[config.mk]
export PLATFORM = ihp-sg13g2
export DESIGN_NAME = uart_tx_fifo_flat
export DESIGN_NICKNAME = d
export VERILOG_FILES = /design/src/rtl/uart_fifo_pkg.sv /design/src/rtl/uart_tx_fifo_if.sv /design/src/rtl/fifo_mem.sv /design/src/rtl/uart_tx_fifo.sv /design/src/flat_wrapper.sv
export SDC_FILE = /design/constraint.sdc
export NUM_CORES = 1
export LEC_CHECK = 0
export ABC_AREA = 0
export BUFFER_PORTS_ARGS = -buffer_cell sg13g2_buf_2
export CORE_MARGIN = 20
export CORE_UTILIZATION = 50
export CTS_CLUSTER_SIZE = 4
export DETAILED_ROUTE_END_ITERATION = 10
export GPL_ROUTABILITY_DRIVEN = 0
export GPL_TIMING_DRIVEN = 0
export PLACE_DENSITY_LB_ADDON = 0.25
export SKIP_LAST_GASP = 1
export SLEW_MARGIN = 20
export SYNTH_ARGS = -nofsm -noshare
export SYNTH_HDL_FRONTEND = slang
export SYNTH_SLANG_ARGS = --single-unit
[constraint.sdc]
create_clock -name clk_fifo_tx -period 1.7 [get_ports clk_fifo_tx]
set_input_delay 0 -clock clk_fifo_tx [delete_from_list [all_inputs] [get_ports clk_fifo_tx]]
set_output_delay 0 -clock clk_fifo_tx [all_outputs]
set_load 0.005 [all_outputs]
[src/rtl/uart_fifo_pkg.sv]
// Shared constants and helpers for the UART TX/RX FIFOs.
package uart_fifo_pkg;

    localparam int unsigned DEF_DATA_W    = 8;
    localparam int unsigned DEF_DEPTH     = 16;
    localparam int unsigned DEF_AFULL_LVL = DEF_DEPTH - 2;

    // Occupancy counter width: one extra bit so the count can reach DEPTH.
    function automatic int unsigned lvl_w(input int unsigned depth);
        return $clog2(depth) + 1;
    endfunction

endpackage

[src/rtl/uart_tx_fifo_if.sv]
// Host/UART handshake bundle for the TX FIFO; master drives requests, slave is the FIFO.
interface uart_tx_fifo_if
    import uart_fifo_pkg::*;
#(
    parameter int unsigned DATA_W = DEF_DATA_W,
    parameter int unsigned DEPTH  = DEF_DEPTH
);

    logic [DATA_W-1:0]         data_in;
    logic                      wr_en;
    logic                      rd_en;
    logic                      flush;
    logic                      clr_err;
    logic [DATA_W-1:0]         data_out;
    logic                      data_valid;
    logic                      full;
    logic                      empty;
    logic                      almost_full;
    logic [lvl_w(DEPTH)-1:0]   level;
    logic                      overflow;
    logic                      underflow;

    modport master (
        output data_in, wr_en, rd_en, flush, clr_err,
        input  data_out, data_valid, full, empty, almost_full, level, overflow, underflow
    );

    modport slave (
        input  data_in, wr_en, rd_en, flush, clr_err,
        output data_out, data_valid, full, empty, almost_full, level, overflow, underflow
    );

endinterface

[src/rtl/fifo_mem.sv]
// Simple dual-port array: synchronous write, registered read with enable.
module fifo_mem #(
    parameter int unsigned DATA_W = 8,
    parameter int unsigned DEPTH  = 16
) (
    input  logic                     clk,
    input  logic                     rst_n,
    input  logic                     we,
    input  logic [$clog2(DEPTH)-1:0] waddr,
    input  logic [DATA_W-1:0]        wdata,
    input  logic                     re,
    input  logic [$clog2(DEPTH)-1:0] raddr,
    output logic [DATA_W-1:0]        rdata
);

    logic [DATA_W-1:0] mem [DEPTH];

    // Array contents are deliberately left unreset.
    always_ff @(posedge clk) begin
        if (we) begin
            mem[waddr] <= wdata;
        end
    end

    // Same-address read and write returns the old word.
    always_ff @(posedge clk or negedge rst_n) begin
        if (!rst_n) begin
            rdata <= '0;
        end else if (re) begin
            rdata <= mem[raddr];
        end
    end

endmodule

[src/rtl/uart_tx_fifo.sv]
// Parametrised UART transmit FIFO with occupancy flags and sticky error reporting.
module uart_tx_fifo
    import uart_fifo_pkg::*;
#(
    parameter int unsigned DATA_W    = DEF_DATA_W,
    parameter int unsigned DEPTH     = DEF_DEPTH,
    parameter int unsigned AFULL_LVL = DEPTH - 2
) (
    input  logic           clk_fifo_tx,
    input  logic           rst_n,
    uart_tx_fifo_if.slave  bus
);

    localparam int unsigned PtrW = $clog2(DEPTH);
    localparam int unsigned LvlW = lvl_w(DEPTH);

    logic [PtrW-1:0] wr_ptr_q, wr_ptr_d;
    logic [PtrW-1:0] rd_ptr_q, rd_ptr_d;
    logic [LvlW-1:0] level_q, level_d;
    logic            valid_q, valid_d;
    logic            overflow_q, overflow_d;
    logic            underflow_q, underflow_d;

    logic is_full, is_empty;
    logic push_ok, pop_ok;
    logic ovf_evt, unf_evt;

    assign is_full  = (level_q == LvlW'(DEPTH));
    assign is_empty = (level_q == '0);

    // Flush suppresses every access, including error detection.
    assign pop_ok  = bus.rd_en && !is_empty && !bus.flush;
    assign push_ok = bus.wr_en && (!is_full || pop_ok) && !bus.flush;
    assign ovf_evt = bus.wr_en && !push_ok && !bus.flush;
    assign unf_evt = bus.rd_en && is_empty && !bus.flush;

    always_comb begin
        wr_ptr_d    = wr_ptr_q;
        rd_ptr_d    = rd_ptr_q;
        level_d     = level_q;
        valid_d     = pop_ok;
        overflow_d  = (overflow_q && !bus.clr_err) || ovf_evt;
        underflow_d = (underflow_q && !bus.clr_err) || unf_evt;

        if (bus.flush) begin
            wr_ptr_d = '0;
            rd_ptr_d = '0;
            level_d  = '0;
        end else begin
            if (push_ok) begin
                wr_ptr_d = wr_ptr_q + PtrW'(1);
            end
            if (pop_ok) begin
                rd_ptr_d = rd_ptr_q + PtrW'(1);
            end
            if (push_ok && !pop_ok) begin
                level_d = level_q + LvlW'(1);
            end else if (pop_ok && !push_ok) begin
                level_d = level_q - LvlW'(1);
            end
        end
    end

    always_ff @(posedge clk_fifo_tx or negedge rst_n) begin
        if (!rst_n) begin
            wr_ptr_q    <= '0;
            rd_ptr_q    <= '0;
            level_q     <= '0;
            valid_q     <= 1'b0;
            overflow_q  <= 1'b0;
            underflow_q <= 1'b0;
        end else begin
            wr_ptr_q    <= wr_ptr_d;
            rd_ptr_q    <= rd_ptr_d;
            level_q     <= level_d;
            valid_q     <= valid_d;
            overflow_q  <= overflow_d;
            underflow_q <= underflow_d;
        end
    end

    fifo_mem #(
        .DATA_W (DATA_W),
        .DEPTH  (DEPTH)
    ) u_mem (
        .clk   (clk_fifo_tx),
        .rst_n (rst_n),
        .we    (push_ok),
        .waddr (wr_ptr_q),
        .wdata (bus.data_in),
        .re    (pop_ok),
        .raddr (rd_ptr_q),
        .rdata (bus.data_out)
    );

    assign bus.data_valid  = valid_q;
    assign bus.level       = level_q;
    assign bus.full        = is_full;
    assign bus.empty       = is_empty;
    assign bus.almost_full = (level_q >= LvlW'(AFULL_LVL));
    assign bus.overflow    = overflow_q;
    assign bus.underflow   = underflow_q;

endmodule

[src/flat_wrapper.sv]
// flat-port wrapper written by rule: the top's interface ports become plain ports
module uart_tx_fifo_flat import uart_fifo_pkg::*;
#(
    parameter int unsigned DATA_W    = DEF_DATA_W,
    parameter int unsigned DEPTH     = DEF_DEPTH,
    parameter int unsigned AFULL_LVL = DEPTH - 2
)
  (clk_fifo_tx, rst_n, bus_data_in, bus_wr_en, bus_rd_en, bus_flush, bus_clr_err, bus_data_out, bus_data_valid, bus_full, bus_empty, bus_almost_full, bus_level, bus_overflow, bus_underflow);
  uart_tx_fifo_if #(.DATA_W(DATA_W), .DEPTH(DEPTH)) bus_i ();
  input  logic clk_fifo_tx;
  input  logic rst_n;
  input wire logic [$bits(bus_i.data_in)-1:0] bus_data_in;
  input wire logic [$bits(bus_i.wr_en)-1:0] bus_wr_en;
  input wire logic [$bits(bus_i.rd_en)-1:0] bus_rd_en;
  input wire logic [$bits(bus_i.flush)-1:0] bus_flush;
  input wire logic [$bits(bus_i.clr_err)-1:0] bus_clr_err;
  output wire logic [$bits(bus_i.data_out)-1:0] bus_data_out;
  output wire logic [$bits(bus_i.data_valid)-1:0] bus_data_valid;
  output wire logic [$bits(bus_i.full)-1:0] bus_full;
  output wire logic [$bits(bus_i.empty)-1:0] bus_empty;
  output wire logic [$bits(bus_i.almost_full)-1:0] bus_almost_full;
  output wire logic [$bits(bus_i.level)-1:0] bus_level;
  output wire logic [$bits(bus_i.overflow)-1:0] bus_overflow;
  output wire logic [$bits(bus_i.underflow)-1:0] bus_underflow;
  assign bus_i.data_in = bus_data_in;
  assign bus_i.wr_en = bus_wr_en;
  assign bus_i.rd_en = bus_rd_en;
  assign bus_i.flush = bus_flush;
  assign bus_i.clr_err = bus_clr_err;
  assign bus_data_out = bus_i.data_out;
  assign bus_data_valid = bus_i.data_valid;
  assign bus_full = bus_i.full;
  assign bus_empty = bus_i.empty;
  assign bus_almost_full = bus_i.almost_full;
  assign bus_level = bus_i.level;
  assign bus_overflow = bus_i.overflow;
  assign bus_underflow = bus_i.underflow;
  uart_tx_fifo #(.DATA_W(DATA_W), .DEPTH(DEPTH), .AFULL_LVL(AFULL_LVL)) u_core (.clk_fifo_tx(clk_fifo_tx), .rst_n(rst_n), .bus(bus_i));
endmodule
==> results of run 1 <==
==> layer usage <==
layer | global-route usage | share of wire
Metal3 | 0.134 | 0.45
Metal5 | 0 | 0
Metal4 | 0.00182 | 0.023
Metal2 | 0.199 | 0.52
==> per-stage QoR <==
step	instance area (µm²)	hold slack, ns
3_5_place_dp	14500	0.154
6_report	16300	0.232
2_1_floorplan	14100	0.0809
3_3_place_gp	14300	0.154
5_1_grt	16300	0.216
4_1_cts	16300	0.207
==> path summary, 6_finish.rpt <==
check | end | slack [ns]
max | u_core.u_mem.rdata[6]$_DFFE_PN0P_ | 0.11
min | u_core.bus.underflow$_DFF_PN0_ | 0.23
max reg2reg | u_core.u_mem.rdata[6]$_DFFE_PN0P_ | 0.11
min reg2reg | u_core.u_mem.rdata[3]$_DFFE_PN0P_ | 0.31
max in group asynchronous | u_core.rd_ptr_q[2]$_DFFE_PN0P_ | 0.99
min in group asynchronous | u_core.u_mem.rdata[3]$_DFFE_PN0P_ | 0.33
==> worst max-delay path: stages (launching register included) <==
cell and delay, ns:
dfrbpq_1 0.17, buf_1 0.08, buf_2 0.13, buf_1 0.40, mux4_1 0.33, nand2b_1 0.10, o21ai_1 0.06, a21oi_1 0.09
mux2_1 0.13
==> logic make-up after synthesis <==
group	after synthesis	synth area share
mux	178	0.300
flops	152	0.565
simple gates	83	0.0577
buf+inv	63	0.0490
compound gates	23	0.0171
xor+xnor	10	0.0110
other cells	1	0.000551
==> power groups by stage <==
stage               Sequential [mW]  Clock, mW  Combinational, mW
floorplan                      5.60          0               1.18
finish                         5.61       4.01               1.62
CTS                            5.62       4.05               1.63
global placement               5.63          0               1.53
global route                   5.65       4.22               1.75
detailed placement             5.65          0               1.59
==> flip-flops by register name, indices dropped and copies added (netlist names) <==
signal / cells
u_core.u_mem.mem: 128
u_core.u_mem.rdata: 8
u_core.bus.level: 5
u_core.rd_ptr_q: 4
u_core.wr_ptr_q: 4
u_core.bus.data_valid: 1
u_core.bus.overflow: 1
u_core.bus.underflow: 1
==> what timing repair did <==
item,CTS,global route
hold endpoints to repair,57,0
hold buffers,14,0
gates resized for setup,4,3
endpoints found under the setup margin,16,13
==> synthesized netlist by cell type, types with 3 or more instances <==
cell      count  area (µm²)
dfrbpq_1    152        7450
mux2_1      141        2560
mux4_1       36        1370
nor2_1       24         174
buf_1        22         160
buf_4        17         247
buf_2        15         136
nand2_1      14         102
o21ai_1      11        99.8
nand2b_1     10        90.7
a21oi_1       8        72.6
nor2b_1       8        72.6
inv_1         6        32.7
xnor2_1       5        72.6
xor2_1        5        72.6
nand3_1       4        36.3
or2_1         4        36.3
buf_8         3        70.8
nor3_1        3        27.2
nor3_2        3        49.0
==> layout make-up <==
type / instances / area [µm²]
timing repair buffer: 63 / 639
clock inverter: 8 / 43.5
inverter: 6 / 32.7
clock buffer: 49 / 1500
sequential: 152 / 7450
tie: 128 / 929
multi-input combinational: 294 / 5080
fill: 1160 / 9390
buffer: 57 / 613
==> results.ini, run 1 <==
[status]
status=finished with violations
failed_checks=max-fanout violations

[clock_network]
cts_made_buffers=49
insertion_delay_ns=0.37
cts_tree=built
clock_sinks=152
cts.htree.levels=5
clkTransAtPathRegs_ns=0.03
clk_path_buf_depth=3
postCtsSetupRepairBufs=0
clockRootBuffer=buf_8

[routing]
wl_metal4_um=578
wl_mm=24.8
wl_metal3_mm=11.2
via_per_inst=6.04
routedWlPerCell_um=32.8
antenna_left=0
drc=0
drt_iter0_drc=142
wl_metal2_mm=13.0
vias=4576
first_pass_iters=4

[power_and_ir_drop]
p_seq_frac=0.499
p_int_mw=9.21
p_comb_frac=0.144
p_leak_nw=718
p_sw_mw=2.03
powerDensity_nw_per_um2=690
clockPowerShare=0.357
total_power_mw=11.2
sw_frac_of_total=0.181
vdd_drop_max_mv=4.40

[timing]
rsz0062_at_grt=no
hold_violations=0
maxSlewHeadroom=0.814
fin_crit_ns=1.59
clock_skew_ns=0.00445
worstMarginPinSlew_ns=0.467
maxSlewViolCount=0
drv_fanout=1
period_share=0.937
max_freq_ghz=0.628
setup_tns_ns=0
setup_viol=0
fin_ws_ns=0.107

[finish]
final_util=0.634
stdcell_count=757
final_cell_mix=152 x dfrbpq_1, 141 x mux2_1, 128 x tiehi
drive_gt1_frac=0.159
layout_commonest_cell=dfrbpq_1
antenna_cells=0
areaGrowthSynthToFinish_pct=23.6
finish.net_count=765

[global_routing]
grt_util_all_layers=0.0819
first_global_vias=4984
grt_pass1_wl_mm=37.5
overflow=0
antenna_found_initial=0
grt_max_degree=17

[synth]
synth_seq_cells=152
ys_seq_area_frac=0.565
synth_cells=510
yosysUniqueCellTypes=34
syn_avg_cell_area_um2=25.8
synthFlopType=dfrbpq_1
netlist_area_um2=13200
ys.warnings.count=1

[worst_setup_path]
rr_worst_depth=8
critPathMaxFanout=8
cp.arrival_ns=1.84
startpoint=u_core.rd_ptr_q[2]$_DFFE_PN0P_
worstPathRequired_ns=1.95
cp-start-kind=flop
cp-end-kind=flop
r2r-start=u_core.rd_ptr_q[2]$_DFFE_PN0P_
path_class=flop to flop

[placed_design]
place_hpwl_mm=17.0
io_buffers=21
dp_slack_ns=-0.0646
dpl.cell_count=686

[floorplan]
ioPinCount=33
taps=0
die_height_um=202
core_um2=25700
placementRows=42
die_w_um=202
die_area_um2=40900
initial_core_util=0.513

[worst_hold_path]
hold_start=bus_clr_err
hp-class=input port to flop
worstHoldPathCells=4

[job]
maxCapViolations=0

(Power assumes the default switching activity.)
==> run 2: changes to the inputs <==
==> constraint.sdc (replaced) <==
create_clock -name clk_fifo_tx -period 1.3 [get_ports clk_fifo_tx]
set_input_delay 0.195 -clock clk_fifo_tx [delete_from_list [all_inputs] [get_ports clk_fifo_tx]]
set_output_delay 0.195 -clock clk_fifo_tx [all_outputs]
set_load 0.005 [all_outputs]
==> results.ini, run 2 (same netlist as run 1, synthesis figures left out) <==
[status]
status=finished with violations
failed_checks=max-fanout violations, negative setup slack

[placed_design]
dp_slack_ns=-0.461  ; -0.396 ns
io_buffers=21  ; unchanged
place_hpwl_mm=17.0  ; about the same

[finish]
fill_cells=1113  ; -4.1%
finish.net_count=780  ; +2.0%
antenna_cells=0  ; unchanged
largest_reg_flops=128  ; unchanged
layout_commonest_cell=dfrbpq_1
drive_gt1_frac=0.177  ; +0.0189
final_util=0.649  ; +0.0146
final_cell_mix=148 x dfrbpq_1, 141 x mux2_1, 128 x tiehi
regMostFlops=u_core.u_mem.mem
areaGrowthSynthToFinish_pct=26.4

[clock_network]
clock_sinks=152  ; unchanged
insertion_delay_ns=0.37  ; about the same
cts.htree.levels=5  ; unchanged
clkTransAtPathRegs_ns=0.03  ; about the same
clockRootBuffer=buf_8
clk_path_buf_depth=3  ; unchanged
cts_tree=built
cts_made_buffers=49  ; unchanged

[worst_setup_path]
critPathMaxFanout=6  ; -2
cpPeakStageDelay_ns=0.22  ; -0.18 ns
cp.arrival_ns=1.57  ; -0.27 ns
path_class=flop to flop
cp-start-kind=flop
worstPathRequired_ns=1.54  ; -0.41 ns
cp-end-kind=flop
path_cells=or4_1, buf_8, o21ai_1, buf_4, mux2_2, buf_1, xor2_1, nor2_1
slowest_stage=or4_1

[routing]
antenna_left=0  ; unchanged
routedWlPerCell_um=32.9  ; +0.53%
wl_mm=25.4  ; +2.5%
drt_iter0_drc=305  ; +110%
drc=0  ; unchanged
vias=4710  ; +2.9%
first_pass_iters=4  ; unchanged
via_per_inst=6.10  ; +0.93%

[power_and_ir_drop]
vdd_drop_max_mv=14.5  ; +230%
powerDensity_nw_per_um2=903  ; +31%
p_leak_nw=704  ; -1.9%

[global_routing]
grtUsagemetal3=0.133  ; -0.00108
grt_pass1_wl_mm=37.6  ; +0.48%
grt_use_metal2=0.207  ; +0.00740
overflow=0  ; unchanged
metal4_usage=0.000322  ; -0.00150
first_global_vias=4998  ; +0.28%
grt_util_all_layers=0.0829  ; +0.000986
grt_max_degree=17  ; unchanged
globalRoute.busiestLayer=Metal2
antenna_found_initial=0  ; unchanged

[floorplan]
initial_core_util=0.513  ; unchanged
core_um2=25700  ; unchanged
die_w_um=202  ; unchanged
ioPinCount=33  ; unchanged
die_height_um=202  ; unchanged
die_area_um2=40900  ; unchanged
placementRows=42  ; unchanged
taps=0  ; unchanged

[timing]
max_freq_ghz=0.754  ; +20%
period_share=1.02  ; +0.0829
fin_crit_ns=1.33  ; -0.267 ns
fin_ws_ns=-0.0256  ; -0.133 ns
maxSlewViolCount=0  ; unchanged
maxSlewHeadroom=0.854  ; +0.0405
rsz0062_at_grt=yes
hold_ws_ns=0.0838  ; -0.148 ns
drv_fanout=1  ; unchanged
worstMarginPinSlew_ns=0.365  ; -0.102 ns
clock_skew_ns=0.00444  ; -0.0000137 ns
hold_violations=0  ; unchanged
setup_viol=11  ; +11

[worst_hold_path]
hp-class=input port to flop

[job]
maxCapViolations=0  ; unchanged

run 2: what timing repair did:
action                     4_1_cts  5_1_grt
hold endpoints to repair         1        0
resized for setup               58       12
gates cloned                     0        0
hold buffers                     1        0
setup endpoints to repair      146      146
setup buffers                   19       14
pin swaps                       13        9
run 2: worst paths after layout:
path                                                     end  depth (start not counted)  slack (ns)                       startpoint
setup reg to reg             u_core.bus.level[0]$_DFFE_PN0P_                          8       -0.03  u_core.bus.level[0]$_DFFE_PN0P_
hold / removal                u_core.wr_ptr_q[3]$_DFFE_PN0P_                          4        0.08                        bus_flush
hold reg to reg                u_core.bus.overflow$_DFF_PN0_                          2        0.31    u_core.bus.overflow$_DFF_PN0_
min in group asynchronous  u_core.u_mem.rdata[3]$_DFFE_PN0P_                          2        0.16                            rst_n
setup / recovery             u_core.bus.level[0]$_DFFE_PN0P_                          8       -0.03  u_core.bus.level[0]$_DFFE_PN0P_
max in group asynchronous     u_core.rd_ptr_q[2]$_DFFE_PN0P_                          3        0.78                            rst_n
run 2: where the power goes:
part	switching, mW	total (mW)	internal, mW
registers	0.217	7.36	7.14
clock network	1.58	5.24	3.66
logic	0.969	2.45	1.48
run 2: final cells by class:
class | count | area, µm² | area share
tie cells | 128 | 929 | 0.0558
clock buffers | 49 | 1500 | 0.0903
flip-flops and latches | 152 | 7450 | 0.447
inverters | 6 | 32.7 | 0.00196
plain buffers | 52 | 697 | 0.0418
clock inverters | 8 | 43.5 | 0.00261
multi-input cells | 294 | 5110 | 0.306
repair buffers | 83 | 896 | 0.0538
run 2: metrics by stage:
step	TNS, ns	area [µm²]	instances	power (mW)
floorplan	-0.00633	14100	637	8.87
global placement	-4.00	14300	658	9.37
detailed placement	-23.38	14500	686	9.49
CTS	-0.255	16500	761	15.0
global route	-2.30	16700	772	15.5
finish	-0.119	16700	772	15.1
run 2: routing by layer:
| layer | wire, µm | share of wire |
|---|---|---|
| Metal2 | 13100 | 0.52 |
| Metal3 | 11300 | 0.44 |
| Metal4 | 1010 | 0.040 |
| Metal5 | 0 | 0 |
run 2: worst max-delay path, delay by kind of cell, from the launching register on:
| kind | cells | cell delay, ns |
|---|---|---|
| buffers and inverters | 3 | 0.31 |
| XOR/XNOR | 1 | 0.10 |
| multiplexers | 1 | 0.21 |
| AND/OR/NAND/NOR | 2 | 0.28 |
| flip-flops | 1 | 0.19 |
| AO/OA/AOI/OAI | 1 | 0.10 |
==> run 3: changes to the inputs <==
- CORE_UTILIZATION: 50 -> 46
- clock period: 1.3 -> 1.29 ns (I/O delays scaled with it)
==> results.ini, run 3 (same netlist as run 1, synthesis figures left out) <==
[status]
status=finished with violations
failed_checks=max-fanout violations, negative setup slack

[routing]
via_per_inst=6.10  ; about the same
wl_metal4_um=811  ; -20%
wl_mm=26.0  ; +2.3%
drt_iter0_drc=161  ; -47%
routedWlPerCell_um=33.6  ; +2.1%
wl_metal2_mm=13.9  ; +6.1%
vias=4722  ; +0.25%
drc=0  ; unchanged
antenna_left=0  ; unchanged
first_pass_iters=6  ; +2
wl_metal3_mm=11.3  ; about the same

[worst_setup_path]
r2r_setup_slack_ns=-0.05  ; -0.02 ns
cp-end-kind=output port
critPathBufInv=4  ; +1
critPathMaxFanout=5  ; -1
worstPathRequired_ns=1.10  ; -0.44 ns
r2r-start=u_core.bus.level[0]$_DFFE_PN0P_
cp.arrival_ns=1.19  ; -0.38 ns
timing.critical_path.to=bus_empty
slowest_stage=or4_1
critical_path_depth=6  ; -2
cpPeakStageDelay_ns=0.25  ; +0.03 ns
path_delay_family=buffers and inverters
cpMostUsedCell=buf_8
path_cells=or4_1, buf_8, buf_1, buf_8, nor2_2, buf_2
path_class=flop to output port
rr_worst_depth=8  ; unchanged
r2r-end=u_core.bus.level[0]$_DFFE_PN0P_
startpoint=u_core.bus.level[0]$_DFFE_PN0P_
cp-start-kind=flop

[floorplan]
die_w_um=209  ; +3.4%
ioPinCount=33  ; unchanged
die_height_um=209  ; +3.4%
taps=0  ; unchanged
placementRows=44  ; +4.8%
initial_core_util=0.469  ; -0.0442
die_area_um2=43800  ; +7.0%
core_um2=28100  ; +9.4%

[timing]
period_share=1.07
fin_crit_ns=1.38
worstMarginPinSlew_ns=0.302  ; -0.0632 ns
hold_violations=0  ; unchanged
clock_skew_ns=0.00804  ; +0.00360 ns
fin_ws_ns=-0.0917  ; -0.0661 ns
hold_ws_ns=0.0942  ; +0.0104 ns
setup_viol=43  ; +32
maxSlewHeadroom=0.880  ; +0.0252
drv_fanout=1  ; unchanged
max_freq_ghz=0.724
maxSlewViolCount=0  ; unchanged
setup_tns_ns=-1.02  ; -0.904 ns
rsz0062_at_grt=yes

[worst_hold_path]
hp-class=input port to flop

[finish]
drive_gt1_frac=0.202  ; +0.0241
layout_commonest_cell=dfrbpq_1
antenna_cells=0  ; unchanged
finish.net_count=782  ; +0.26%
fill_cells=1318  ; +18%
stdcell_count=774  ; +0.26%
areaGrowthSynthToFinish_pct=27.9
final_cell_mix=148 x dfrbpq_1, 141 x mux2_1, 128 x tiehi
largest_reg_flops=128  ; unchanged
regMostFlops=u_core.u_mem.mem

[clock_network]
clkTransAtPathRegs_ns=0.03  ; about the same
clk_path_buf_depth=3  ; unchanged
cts_made_buffers=49  ; unchanged
cts.htree.levels=5  ; unchanged
cts_tree=built
clockRootBuffer=buf_8
clock_sinks=152  ; unchanged
insertion_delay_ns=0.37  ; about the same

[global_routing]
overflow=0  ; unchanged
first_global_vias=4955  ; -0.86%
antenna_found_initial=0  ; unchanged
grt_util_all_layers=0.0789  ; -0.00395
grt_max_degree=17  ; unchanged
grt_pass1_wl_mm=38.5  ; +2.2%

[placed_design]
io_buffers=21  ; unchanged
dp_slack_ns=-0.549  ; -0.0882 ns
dpl.cell_count=686  ; unchanged
place_hpwl_mm=17.3  ; +1.6%

[power_and_ir_drop]
powerDensity_nw_per_um2=910  ; +0.71%
total_power_mw=15.3  ; +1.9%
p_leak_nw=847  ; +20%
vdd_drop_max_mv=9.33  ; -36%

[job]
maxCapViolations=0  ; unchanged

run 3: layout make-up:
class	instances	area, µm²	area share
Tie cell	128	929	0.0551
Inverter	6	32.7	0.00194
Clock inverter	8	43.5	0.00258
Buffer	53	746	0.0442
Clock buffer	49	1500	0.0892
Sequential cell	152	7450	0.442
Timing Repair Buffer	84	987	0.0586
Multi-Input combinational cell	294	5160	0.306
run 3: worst min path at each step:
stage	end	from	cells past startpoint	slack, ns
2_1_floorplan	u_core.bus.overflow$_DFF_PN0_	bus_clr_err	1	0.27
3_3_place_gp	u_core.bus.overflow$_DFF_PN0_	u_core.bus.overflow$_DFF_PN0_	2	0.28
3_5_place_dp	u_core.bus.overflow$_DFF_PN0_	u_core.bus.overflow$_DFF_PN0_	2	0.28
4_1_cts	u_core.u_mem.mem[10][2]$_DFFE_PP_	bus_data_in[2]	2	0.08
5_1_grt	u_core.u_mem.mem[10][2]$_DFFE_PP_	bus_data_in[2]	2	0.08
6_report	u_core.u_mem.mem[10][2]$_DFFE_PP_	bus_data_in[2]	2	0.09
run 3: what timing repair did:
action	in CTS	in global routing
endpoints found under the hold margin	2	0
setup buffers	21	14
hold buffers	2	0
gates resized for setup	59	41
pin swaps	12	14
setup endpoints to repair	147	147
run 3: metrics by stage:
stage               utilization  cell area, µm²
floorplan                     -           14100
global placement          0.509           14300
detailed placement        0.516           14500
CTS                       0.589           16500
global route              0.600           16900
finish                    0.600           16900
run 3: power by group:
part	switching (mW)	internal, mW
registers	0.219	7.20
logic	1.02	1.57
clock network	1.64	3.69
run 3: per-layer routing:
layer / up-vias / share of wire / global-route usage
Metal1: 2391 / - / -
Metal2: 2227 / 0.54 / 0.196
Metal5: - / 0 / 0
Metal4: 0 / 0.031 / 0.00343
Metal3: 104 / 0.43 / 0.124
run 3: worst register-to-register path, stage delays in order, from the launching register on:
cell,delay [ns]
dfrbpq_2,0.19
or4_1,0.25
buf_8,0.10
o21ai_1,0.10
buf_4,0.13
mux2_2,0.20
buf_2,0.09
xor2_1,0.09
nor2_1,0.06
